`config.mk`:
```
export PLATFORM = ihp-sg13g2
export DESIGN_NAME = serial_code_lock
export DESIGN_NICKNAME = d
export VERILOG_FILES = /design/src/rtl/serial_code_lock.sv
export SDC_FILE = /design/constraint.sdc
export NUM_CORES = 1
export LEC_CHECK = 0
export BUFFER_PORTS_ARGS = -buffer_cell sg13g2_buf_1
export CAP_MARGIN = 15
export CORE_UTILIZATION = 50
export DETAILED_ROUTE_END_ITERATION = 16
export GPL_ROUTABILITY_DRIVEN = 0
export PLACE_DENSITY = 0.79
export SLEW_MARGIN = 20
export SYNTH_ARGS = -nofsm -noshare
export SYNTH_HDL_FRONTEND = slang
export SYNTH_SLANG_ARGS = --single-unit
```
`constraint.sdc`:
```
create_clock -name clk -period 1.2 [get_ports clk]
set_input_delay 0.12 -clock clk [delete_from_list [all_inputs] [get_ports clk]]
set_output_delay 0.12 -clock clk [all_outputs]
set_load 0.05 [all_outputs]
```
`src/rtl/serial_code_lock.sv`:
```
// Serial code-lock controller: MSB-first code entry, pass/fail strobe, open window
// with code reprogramming, inter-bit timeout and timed lockout after repeated failures.
//   state     | meaning
//   S_IDLE    | waiting for first code bit
//   S_COLLECT | collecting remaining bits, idle timeout armed
//   S_PASS    | one-cycle success strobe, bolt released
//   S_FAIL    | one-cycle failure strobe
//   S_OPEN    | bolt held released, code register writable
//   S_LOCKOUT | input ignored until lockout timer expires
module serial_code_lock #(
  parameter int              CODE_W       = 4,
  parameter logic [CODE_W-1:0] CODE       = 'b1011,
  parameter bit              EARLY_REJECT = 1'b1,
  parameter int              TIMEOUT_CYC  = 32,
  parameter int              MAX_FAIL     = 3,
  parameter int              LOCKOUT_CYC  = 16,
  parameter int              OPEN_CYC     = 8
) (
  input  logic                            clk,
  input  logic                            rstn,
  input  logic                            ser_val,
  input  logic                            ser_data,
  input  logic                            prog_val,
  input  logic [CODE_W-1:0]               prog_code,
  output logic                            output_val,
  output logic                            unlock,
  output logic                            locked_out,
  output logic [$clog2(MAX_FAIL+1)-1:0]   fail_cnt
);

  localparam int CNT_W   = $clog2(CODE_W + 1);
  localparam int IDX_W   = $clog2(CODE_W);
  localparam int FAIL_W  = $clog2(MAX_FAIL + 1);
  localparam int IDLE_W  = (TIMEOUT_CYC > 0) ? $clog2(TIMEOUT_CYC + 1) : 1;
  localparam int TMR_MAX = (OPEN_CYC > LOCKOUT_CYC) ? OPEN_CYC : LOCKOUT_CYC;
  localparam int TMR_W   = $clog2(TMR_MAX + 1);

  typedef enum logic [2:0] {
    S_IDLE, S_COLLECT, S_PASS, S_FAIL, S_OPEN, S_LOCKOUT
  } state_t;

  state_t              state_q, state_d;
  logic [CODE_W-1:0]   code_q, code_d;
  logic [CNT_W-1:0]    bit_cnt_q, bit_cnt_d;
  logic                mismatch_q, mismatch_d;
  logic [FAIL_W-1:0]   fail_cnt_q, fail_cnt_d;
  logic [IDLE_W-1:0]   idle_cnt_q, idle_cnt_d;
  logic [TMR_W-1:0]    tmr_q, tmr_d;

  logic [IDX_W-1:0]    bit_idx;
  logic                bit_wrong;
  logic                go_pass;
  logic                go_fail;

  assign bit_idx = IDX_W'(CODE_W - 1) - IDX_W'(bit_cnt_q);

  always_comb begin
    state_d    = state_q;
    code_d     = code_q;
    bit_cnt_d  = bit_cnt_q;
    mismatch_d = mismatch_q;
    fail_cnt_d = fail_cnt_q;
    idle_cnt_d = idle_cnt_q;
    tmr_d      = tmr_q;
    bit_wrong  = 1'b0;
    go_pass    = 1'b0;
    go_fail    = 1'b0;

    case (state_q)
      S_IDLE: begin
        if (ser_val) begin
          bit_wrong  = (ser_data != code_q[CODE_W-1]);
          bit_cnt_d  = CNT_W'(1);
          mismatch_d = bit_wrong;
          idle_cnt_d = '0;
          if (EARLY_REJECT && bit_wrong) go_fail = 1'b1;
          else                           state_d = S_COLLECT;
        end
      end
      S_COLLECT: begin
        // An accepted bit takes priority over a timeout on the same edge.
        if (ser_val) begin
          bit_wrong  = (ser_data != code_q[bit_idx]);
          bit_cnt_d  = bit_cnt_q + CNT_W'(1);
          mismatch_d = mismatch_q | bit_wrong;
          idle_cnt_d = '0;
          if (EARLY_REJECT && bit_wrong) begin
            go_fail = 1'b1;
          end else if (bit_cnt_q == CNT_W'(CODE_W - 1)) begin
            if (mismatch_q || bit_wrong) go_fail = 1'b1;
            else                         go_pass = 1'b1;
          end
        end else if (TIMEOUT_CYC != 0) begin
          idle_cnt_d = idle_cnt_q + IDLE_W'(1);
          if (idle_cnt_q == IDLE_W'(TIMEOUT_CYC - 1)) go_fail = 1'b1;
        end
      end
      S_PASS: begin
        state_d = S_OPEN;
        tmr_d   = TMR_W'(OPEN_CYC - 1);
      end
      S_OPEN: begin
        if (prog_val) code_d = prog_code;
        if (tmr_q == '0) state_d = S_IDLE;
        else             tmr_d   = tmr_q - TMR_W'(1);
      end
      S_FAIL: begin
        if (fail_cnt_q == FAIL_W'(MAX_FAIL)) begin
          state_d = S_LOCKOUT;
          tmr_d   = TMR_W'(LOCKOUT_CYC - 1);
        end else begin
          state_d = S_IDLE;
        end
      end
      S_LOCKOUT: begin
        if (tmr_q == '0) begin
          state_d    = S_IDLE;
          fail_cnt_d = '0;
        end else begin
          tmr_d = tmr_q - TMR_W'(1);
        end
      end
      default: state_d = S_IDLE;
    endcase

    if (go_fail || go_pass) begin
      bit_cnt_d  = '0;
      mismatch_d = 1'b0;
      idle_cnt_d = '0;
    end
    if (go_fail) begin
      state_d    = S_FAIL;
      fail_cnt_d = fail_cnt_q + FAIL_W'(1);
    end
    if (go_pass) begin
      state_d    = S_PASS;
      fail_cnt_d = '0;
    end
  end

  always_ff @(posedge clk) begin
    if (!rstn) begin
      state_q    <= S_IDLE;
      code_q     <= CODE;
      bit_cnt_q  <= '0;
      mismatch_q <= 1'b0;
      fail_cnt_q <= '0;
      idle_cnt_q <= '0;
      tmr_q      <= '0;
    end else begin
      state_q    <= state_d;
      code_q     <= code_d;
      bit_cnt_q  <= bit_cnt_d;
      mismatch_q <= mismatch_d;
      fail_cnt_q <= fail_cnt_d;
      idle_cnt_q <= idle_cnt_d;
      tmr_q      <= tmr_d;
    end
  end

  assign output_val = (state_q == S_PASS) || (state_q == S_FAIL);
  assign unlock     = (state_q == S_PASS) || (state_q == S_OPEN);
  assign locked_out = (state_q == S_LOCKOUT);
  assign fail_cnt   = fail_cnt_q;

endmodule
```
* Word-level counts from Yosys, hierarchy flattened
Cells that the tools add are included.
Word-level totals: memory bits (writable) 0, memory bits (read-only) 0, flip-flop bits (word level) 24, memories 0, latch bits 0, input bits 9, word-level logic and storage cells 101, output and inout port bits 5
Operators by class: eq/ne operators 24, reductions and logical operators 22, multipliers 0, bitwise operators 3, multiplexer cells 37, add/subtract/negate cells 5, $lt $le $gt $ge 1, div/mod/pow operators 0, shift-type cells 0
Operators with widths (count):
- 3-bit 2-to-1 mux | 6
- 1-bit 2-to-1 mux | 15
- 3-bit one-hot mux with 5 select lines | 1
- 5-bit one-hot mux with 3 select lines | 1
- 6-bit 2-to-1 mux | 2
- 2-bit != test, second input constant | 6
- 6-bit one-hot mux with 2 select lines | 1
- 4-bit AND reduction | 3
- 2-bit 2-to-1 mux | 5
- 5-bit 2-to-1 mux | 2
- 3-bit by 2-bit equality test with 1-bit output, second input constant | 3
- 3-bit != test, second input constant | 3
- 4-bit != test, second input constant | 2
- 6-bit by 1-bit adder with 6-bit output, second input constant | 1
- 3-bit equality test, second input constant | 2
- 6-bit by 5-bit equality test with 1-bit output, second input constant | 1
- 3-bit one-hot mux with 2 select lines | 1
- 2-bit AND reduction | 3
- 3-bit AND reduction | 2
- 2-bit nonzero test | 3
- 2-bit OR reduction | 3
- 5-bit logical NOT | 1
- 5-bit by 1-bit subtractor with 5-bit output, second input constant | 1
- 1-bit logical OR | 4
- other kinds (17) | 20

* Logic depth before layout (Yosys ltp)
Gate-level depths: netlist (run 1).
depth in word-level cells 12, depth in mapped cells 8, mapped depth without buffers 6

* Worst setup path after synthesis (run 1)
No wires, ideal clock.
kind reg2reg, start register state_q[2], end register bit_cnt_q[0], arrival 1.076 ns, data required time 1.073 ns, path slack -0.003 ns, period minus slack after synthesis 1.203 ns, buffers on the path 2, stages on the path, launching flop included 9, setup time 0.127 ns, path through dfrbpq_1 buf_16 nand2b_2 nor3_2 a221oi_1 o21ai_1 or2_1 buf_8 nor3_2
Between the ends: word-level cells in the longest chain between the ends 4, elaborated cells on any way between the ends 11, classes of those cells eq/ne: 3; mux: 3; reduce/logical: 5
RTL lines:
- start: declaration | RTL line 42 | state_t state_q, state_d;
- start signal: assignment | RTL line 151 | state_q <= state_d;
- 3-bit by 1-bit equality test with 1-bit output or 3-bit logical NOT (tied branches) | RTL line 69 | case (state_q)
- 1-bit one-hot mux with 2 select lines or 1-bit 2-to-1 mux (tied branches) | RTL line 69
- 1-bit logical OR | RTL line 126 | if (go_fail || go_pass) begin
- 2-bit OR reduction (no source line)
- end signal: assignment | RTL line 153 | bit_cnt_q <= bit_cnt_d;
- end: declaration | RTL line 44 | logic [CNT_W-1:0] bit_cnt_q, bit_cnt_d;
Several ways; a longest one is shown, not always the timed one. A chain may end at the register's enable or synchronous reset.

* Final worst setup path (run 1)
start register bit_cnt_q[1], end register mismatch_q
Between the ends: word-level cells in the longest chain between the ends 12, elaborated cells on any way between the ends 21, classes of those cells add/sub: 1; eq/ne: 2; mux: 14; bitwise: 1; reduce/logical: 3
RTL lines:
- 2-bit subtractor | RTL line 55 | assign bit_idx = IDX_W'(CODE_W - 1) - IDX_W'(bit_cnt_q);
- 1-bit binary-select mux with 2-bit select | RTL line 83 | bit_wrong = (ser_data != code_q[bit_idx]);
- 1-bit 2-to-1 mux (not written as such) | RTL line 83
- 1-bit != test | RTL line 83
- 1-bit logical OR | RTL line 90 | if (mismatch_q || bit_wrong) go_fail = 1'b1;
- 1-bit 2-to-1 mux | RTL line 90
- 1-bit 2-to-1 mux | RTL line 89 | end else if (bit_cnt_q == CNT_W'(CODE_W - 1)) begin
- 1-bit 2-to-1 mux | RTL line 87 | if (EARLY_REJECT && bit_wrong) begin
- 1-bit 2-to-1 mux | RTL line 82 | if (ser_val) begin
- 1-bit one-hot mux with 2 select lines or 1-bit 2-to-1 mux (tied branches) | RTL line 69
- 1-bit logical OR | RTL line 126
- 2-bit OR reduction (no source line)
- end signal: assignment | RTL line 154 | mismatch_q <= mismatch_d;
- end: declaration | RTL line 45 | logic mismatch_q, mismatch_d;
Several ways; a longest one is shown, not always the timed one. The select of a mux whose other input is x is not followed.

==> impl_metrics.toml, run 1 <==
[floorplan]
nWellTaps = 0
fp-row-count = 18
pin_count = 14
die_area_um2 = 11400
chipHeight_um = 107
start_util = 0.533
die_w_um = 107
core_area_um2 = 4830

[finish]
syn_to_final_growth_pct = 20.9
final_common_cell = "buf_1"
final_cell_mix = "buf_1, tiehi, o21ai_1, dfrbpq_1, nor2_1"
postLayoutCellArea_um2 = 3110
n_antenna_cell = 0
layout-drive-gt1-share = 0.123
nFillCells = 263
nets = 243

[setup_path]
rr_worst_depth = 7
cp.arrival_ps = 1220
critPathTopFamily = "simple AND/OR/NAND/NOR gates"
path_buf_inv = 1
worstPathRequired_ps = 1270
crit_path_max_fanout = 5
end_kind = "flop"
r2r-start = "bit_cnt_q[1]"
cp-startpoint = "bit_cnt_q[1]"
crit_cells = 7
critical_path.slowest_cell = "mux4_1"
crit_type = "reg -> reg"
r2r_slack_ps = 40
crit_path_start_kind = "flop"
worstReg2RegEnd = "mismatch_q"
crit_chain = "mux4_1 > xnor2_1 > nand3_1 > nand2_1 > or2_1 > buf_8 > nor3_2"
endpoint = "mismatch_q"
max_stage_delay_ps = 230

[global_routing]
antenna_found_initial = 0
grt_pass1_vias = 1355
grt_use_total = 0.0621
overflow = 0
grt_start_max_net_pins = 9
grt_pass1_wl_mm = 7.81

[clocking]
numCtsBuffers = 5
hold_buffers = 0
cts_sinks = 24
clkTransAtPathRegs_ps = 50
htree_levels = 2
cts_max_path_buffers = 2
cts_tree = "done"
clock_latency_ps = 190
cts_root_buf = "buf_4"

[detailed_routing]
antenna_left = 0
drtPass1Iterations = 4
drt-initial-drc-count = 122
drc_errors = 0
wire_per_inst_um = 19.3
routed_via_density = 5.75
vias = 1351
totalWireLength_mm = 4.54

[power]
peakVddDrop_uv = 3360
p_leak_nw = 119
power_density_nw_per_um2 = 592
p_total_mw = 1.84

[logic_synthesis]
synth_seq_area_share = 0.457
synth_largest_area_cell = "dfrbpq_1"
synth_area_leaders = "dfrbpq_1, o21ai_1, nor2_1"
syn_inst = 168
yosysWarnings = 1
yosysUniqueCellTypes = 31
syn_avg_cell_area_um2 = 15.3
synthesis.area_um2 = 2570
ys_ff_latch = 24
synth.top_cell.area_share = 0.457

[status]
outcome = "complete, no violations"

[sta]
hold_violations = 0
finalSetupTns_ps = 0
period_minus_slack_ps = 1160
relSlewSlack = 0.912
drv_slew = 0
fanout_violations = 0
finalSetupViolations = 0
timing.final.crit_share = 0.964
worstMarginPinSlew_ps = 220
rsz0062_at_grt = "true"
skew_ps = 3.86
clock.fmax_ghz = 0.865
layout_setup_ws_ps = 43.6

[place]
placed_area_um2 = 2900
pre_cts_ws_ps = -3.08
io_buffers = 13
dp_hpwl_mm = 3.59

[hold_path]
hp-class = "in -> reg"

[flow_run]
maxCapViolCount = 0
## worst min path at each step
stage | end | from | slack, ps | cells past startpoint
after global placement | tmr_q[4] | tmr_q[4] | 270 | 1
after CTS | code_q[2] | prog_code[2] | 110 | 3
final | code_q[2] | prog_code[2] | 110 | 3
after detailed placement | tmr_q[4] | tmr_q[4] | 280 | 1
after global routing | code_q[2] | prog_code[2] | 140 | 3
after floorplan | code_q[0] | rstn | 180 | 1
## per-stage QoR
stage               utilization  cells  hold WS, ps
floorplan                     -    191          184
global placement          0.599    221          271
detailed placement        0.599    221          277
CTS                       0.629    233          106
global route              0.644    235          139
finish                    0.644    235          110
## cell type report
type / count / area (µm²) / area share
tie cells: 24 / 174 / 0.0560
multi-input cells: 129 / 1250 / 0.403
inverters: 8 / 49.0 / 0.0157
flip-flops and latches: 24 / 1180 / 0.380
clock buffers: 8 / 94.3 / 0.0303
repair buffers: 42 / 359 / 0.115
## timing repair
item	4_1_cts	5_1_grt
endpoints found under the setup margin	3	25
resized for setup	1	13
setup buffers	4	2
endpoints found under the hold margin	0	0
pin swaps	1	9
## cells by family after synthesis
logic type	count (synthesis)	synth area share
muxes	2	0.0218
buffers and inverters	14	0.0620
xor gates and xnor gates	2	0.0113
other	1	0.00282
DFF	24	0.457
AOI/OAI and AO/OA	45	0.170
and+or+nand+nor	80	0.276
## cell usage after synthesis (all sizes together)
library cell  count
dfrbpq           24
nor2             22
o21ai            21
nand2            14
nor3             14
a21oi            13
inv               8
nand2b            8
a22oi             7
nor2b             7
buf               6
nand3             4
a21o              3
and2              3
and3              3
nand4             2
or2               2
a221oi            1
and4              1
mux2              1
mux4              1
tiehi             1
xnor2             1
xor2              1
## routing by layer
layer / GRT usage / wire length [µm]
Metal5: 0 / 0
Metal4: 0.00130 / 211
Metal3: 0.0909 / 1820
Metal2: 0.165 / 2510
## worst min-delay path, cell delays in order
cell     delay [ps]
buf_1            50
a21oi_1          60
nor2_1           30
## power by group
group / switching (mW) / internal [mW]
Clock: 0.177 / 0.182
Combinational: 0.196 / 0.135
Sequential: 0.0283 / 1.12
## sequential cells by signal, indices dropped and copies added, names as in the netlist
register    count
state_q         3
tmr_q           5
bit_cnt_q       3
fail_cnt        2
idle_cnt_q      6
code_q          4
mismatch_q      1
Power figures use the tool's default switching activity.
==> run 2: changes to the inputs <==
--- a/config.mk
+++ b/config.mk
@@ -12,5 +12,5 @@
 export GPL_ROUTABILITY_DRIVEN = 0
 export PLACE_DENSITY = 0.79
-export SLEW_MARGIN = 20
+export SLEW_MARGIN = 0
 export SYNTH_ARGS = -nofsm -noshare
 export SYNTH_HDL_FRONTEND = slang
==> constraint.sdc (replaced) <==
create_clock -name clk -period 1.2 [get_ports clk]
set_input_delay 0 -clock clk [delete_from_list [all_inputs] [get_ports clk]]
set_output_delay 0 -clock clk [all_outputs]
set_load 0.05 [all_outputs]
==> run 2 against run 1 <==
First-iteration DRC count down 35%. Maximum frequency about the same. Power about the same. Final area up 0.35%. Clock power about the same. Worst setup slack about the same. Combinational power about the same. Critical endpoint unchanged. Largest cell class unchanged.
==> impl_metrics.toml, run 2 (synthesized netlist as in run 1, its figures left out) <==
[status]
outcome = "complete, no violations"

[finish]
final_cells = 236
reg_top3 = "idle_cnt_q: 6 flops, tmr_q: 5 flops, code_q: 4 flops"
syn_to_final_growth_pct = 21.3
final_common_cell = "buf_1"
layout-drive-gt1-share = 0.110
final_cell_mix = "buf_1, tiehi, o21ai_1, dfrbpq_1, nor2_1"
regArea_um2 = 1180
nets = 244
nFillCells = 263
largest_reg_flops = 6
postLayoutCellArea_um2 = 3120
n_antenna_cell = 0
multi_input_area_um2 = 1250
regMostFlops = "idle_cnt_q"

[floorplan]
die_w_um = 107
die_area_um2 = 11400
chipHeight_um = 107
nWellTaps = 0
start_util = 0.533
fp-row-count = 18
pin_count = 14
core_area_um2 = 4830

[detailed_routing]
totalWireLength_mm = 4.56
drtPass1Iterations = 4
wire_per_inst_um = 19.3
vias = 1340
drc_errors = 0
antenna_left = 0
drt-initial-drc-count = 79
routed_via_density = 5.68

[global_routing]
grt_pass1_vias = 1359
grt_start_max_net_pins = 9
grt_use_total = 0.0622
antenna_found_initial = 0
overflow = 0
grt_pass1_wl_mm = 7.83

[clocking]
clkTransAtPathRegs_ps = 50
cts_root_buf = "buf_4"
htree_levels = 2
cts_sinks = 24
cts_max_path_buffers = 2
cts_tree = "done"
clock_latency_ps = 190
numCtsBuffers = 5

[place]
dp.cells = 221
io_buffers = 13
dp_hpwl_mm = 3.59
pre_cts_ws_ps = -3.08
placed_area_um2 = 2900

[sta]
drv_slew = 0
period_minus_slack_ps = 1160
finalSetupViolations = 0
rsz0062_at_grt = "true"
relSlewSlack = 0.905
timing.final.crit_share = 0.963
layout_setup_ws_ps = 44.0
worstMarginPinSlew_ps = 238
hold_violations = 0
skew_ps = 3.97
fanout_violations = 0
clock.fmax_ghz = 0.865

[hold_path]
hp-class = "in -> reg"

[setup_path]
end_kind = "flop"
crit_path_start_kind = "flop"
cp.arrival_ps = 1220
crit_type = "reg -> reg"
worstPathRequired_ps = 1270
crit_path_max_fanout = 5

[power]
power_density_nw_per_um2 = 591
p_leak_nw = 118
p_total_mw = 1.84
peakVddDrop_uv = 3000

[flow_run]
maxCapViolCount = 0
run 2: cell types whose count changed in the layout (fill, tap and decap cells not counted), sizes merged:
cell | previous run | this run
dlygate4sd3 | 0 | 1
run 2: final timing paths:
kind	from	end	slack [ps]	cells after the start
max	bit_cnt_q[1]	mismatch_q	40	7
min	rstn	code_q[1]	40	2
max reg2reg	bit_cnt_q[1]	mismatch_q	40	7
min reg2reg	tmr_q[4]	tmr_q[4]	300	1
run 2: worst max-delay path, cell delays in order (launching register included):
cell and delay, ps:
dfrbpq_2 210, mux4_1 230, xnor2_1 130, nand3_1 60, nand2_1 70, or2_1 150
buf_8 90, nor3_2 90
run 2: routing by layer:
metal   up-vias  global-route usage  wire length (µm)
Metal5        -                   0                 0
Metal4        0             0.00130               170
Metal3       35              0.0906              1800
Metal2      590               0.166              2590
Metal1      715                   -                 -
run 2: per-stage QoR:
step,util,hold slack [ps],setup TNS (ps)
after floorplan,-,64.3,0
after global placement,0.599,179,0
after detailed placement,0.599,187,-3.08
after CTS,0.632,43.6,0
after global routing,0.646,50.1,-41.3
final,0.646,40.6,0
run 2: final cells by class:
class,instances,share of cell area
inverters,8,0.0157
clock buffers,8,0.0302
flip-flops and latches,24,0.378
tie cells,24,0.0558
repair buffers,43,0.119
multi-input cells,129,0.402
run 2: where the power goes:
part	switching [mW]	internal (mW)	total (mW)
logic	0.197	0.136	0.332
registers	0.0281	1.12	1.15
clock network	0.178	0.182	0.359
run 2: repair_timing:
item / CTS / global route
endpoints found under the hold margin: 1 / 0
resized for setup: 0 / 11
hold buffers: 1 / 0
setup buffers: 4 / 2
pin swaps: 1 / 9
endpoints found under the setup margin: 2 / 22
==> run 3: changes to the inputs <==
Settings changed: PLACE_DENSITY 0.79 to not set, PLACE_DENSITY_LB_ADDON set to 0.2, SETUP_SLACK_MARGIN set to 0.15.
==> run 3 against run 2 <==
Routed wire length grew 15%. Power rose by 3.5%. Combinational power is 16% higher. Final cell count up 8.1%. Clock skew rose by 1.1 ps. First-iteration DRC count increased by 41%. Sequential share of layout area shrank 2.5 points. Critical path depth down 1.
==> impl_metrics.toml, run 3 (synthesized netlist as in run 1, its figures left out) <==
[clocking]
cts_root_buf = "buf_4"
clkTransAtPathRegs_ps = 40
cts_tree = "done"
cts_sinks = 24
cts_max_path_buffers = 2
clock_latency_ps = 200
htree_levels = 2
numCtsBuffers = 5

[sta]
period_minus_slack_ps = 1190
hold_violations = 0
finalSetupTns_ps = 0
rsz0062_at_grt = "true"
finalSetupViolations = 0
fanout_violations = 0
drv_slew = 0
relSlewSlack = 0.912
timing.final.crit_share = 0.990
skew_ps = 5.12
worstMarginPinSlew_ps = 219
clock.fmax_ghz = 0.842

[setup_path]
crit_chain = "mux4_1 > xnor2_1 > o21ai_1 > buf_2 > mux2_1 > nor2_2"
crit_path_max_fanout = 4
crit_type = "reg -> reg"
max_stage_delay_ps = 220
end_kind = "flop"
cp.arrival_ps = 1260
crit_path_start_kind = "flop"
rr_worst_depth = 6
critical_path.slowest_cell = "mux4_1"
worstPathRequired_ps = 1280

[finish]
final_common_cell = "buf_1"
multi_input_area_um2 = 1320
syn_to_final_growth_pct = 31.4
nFillCells = 231
largest_reg_flops = 6
final_cells = 255
regMostFlops = "idle_cnt_q"
layout-drive-gt1-share = 0.239
regArea_um2 = 1200
final_cell_mix = "buf_1, tiehi, o21ai_1, dfrbpq_1"
nets = 263
n_antenna_cell = 0
reg_top3 = "idle_cnt_q: 6 flops, tmr_q: 5 flops, code_q: 4 flops"

[floorplan]
start_util = 0.533
chipHeight_um = 107
pin_count = 14
die_w_um = 107
fp-row-count = 18
die_area_um2 = 11400
nWellTaps = 0
core_area_um2 = 4830

[detailed_routing]
drc_errors = 0
antenna_left = 0
wire_per_inst_um = 20.6
routed_via_density = 5.60
drt-initial-drc-count = 111
totalWireLength_mm = 5.25
vias = 1428
drtPass1Iterations = 4

[place]
dp_hpwl_mm = 3.75
dp.cells = 224
io_buffers = 13

[status]
outcome = "complete, no violations"

[hold_path]
whs_path_depth = 2
hp-class = "in -> reg"

[global_routing]
grt_pass1_vias = 1369
grt_use_total = 0.0670
overflow = 0
grt_start_max_net_pins = 9
grt_pass1_wl_mm = 8.16
antenna_found_initial = 0

[power]
power_density_nw_per_um2 = 564
p_leak_nw = 110
peakVddDrop_uv = 3990

[flow_run]
maxCapViolCount = 0
run 3: cell count changes in the layout (fill, tap and decap cells not counted), sizes merged:
cell,before,now
buf,50,69
run 3: area by class of cell:
class	instances	area share
multi-input cells	129	0.391
inverters	8	0.0150
repair buffers	62	0.161
flip-flops and latches	24	0.353
clock buffers	8	0.0279
tie cells	24	0.0515
run 3: repair_timing:
action | in CTS | in global routing
gates resized for setup | 20 | 27
setup buffers | 14 | 8
pin swaps | 13 | 14
hold buffers | 1 | 0
endpoints found under the setup margin | 21 | 26
hold endpoints to repair | 1 | 0
run 3: final timing paths:
check	from	end	slack [ps]
max	bit_cnt_q[1]	fail_cnt[0]	10
min	rstn	code_q[1]	40
max reg2reg	bit_cnt_q[1]	fail_cnt[0]	10
min reg2reg	tmr_q[4]	tmr_q[4]	290
run 3: where the power goes:
group,switching (mW),total (mW),internal (mW)
registers,0.0318,1.16,1.13
clock network,0.178,0.360,0.182
logic,0.220,0.386,0.167
run 3: through the flow:
step / instance area [µm²] / util / setup slack (ps) / power, mW / hold WS [ps]
3_5_place_dp: 2930 / 0.606 / -12.7 / 1.46 / 182
5_1_grt: 3380 / 0.700 / -94.4 / 1.99 / 39.6
3_3_place_gp: 2930 / 0.606 / 58.1 / 1.45 / 179
6_report: 3380 / 0.700 / 11.9 / 1.91 / 40.8
2_1_floorplan: 2750 / - / 26.3 / 1.39 / 64.3
4_1_cts: 3240 / 0.670 / 45.7 / 1.87 / 34.9
run 3: per-layer routing:
layer	vias to the layer above	part of all wire	wire (µm)	global-route usage
Metal1	756	-	-	-
Metal2	619	0.58	3040	0.186
Metal3	51	0.36	1900	0.0913
Metal4	2	0.055	287	0.00302
Metal5	-	0.0051	27	0
run 3: critical path: cells and delay by family (launching register included):
| family | cells | cell delay, ps |
|---|---|---|
| XOR/XNOR | 1 | 150 |
| buffers and inverters | 1 | 120 |
| AO/OA/AOI/OAI | 1 | 150 |
| multiplexers | 2 | 400 |
| flip-flops | 1 | 200 |
| AND/OR/NAND/NOR | 1 | 50 |
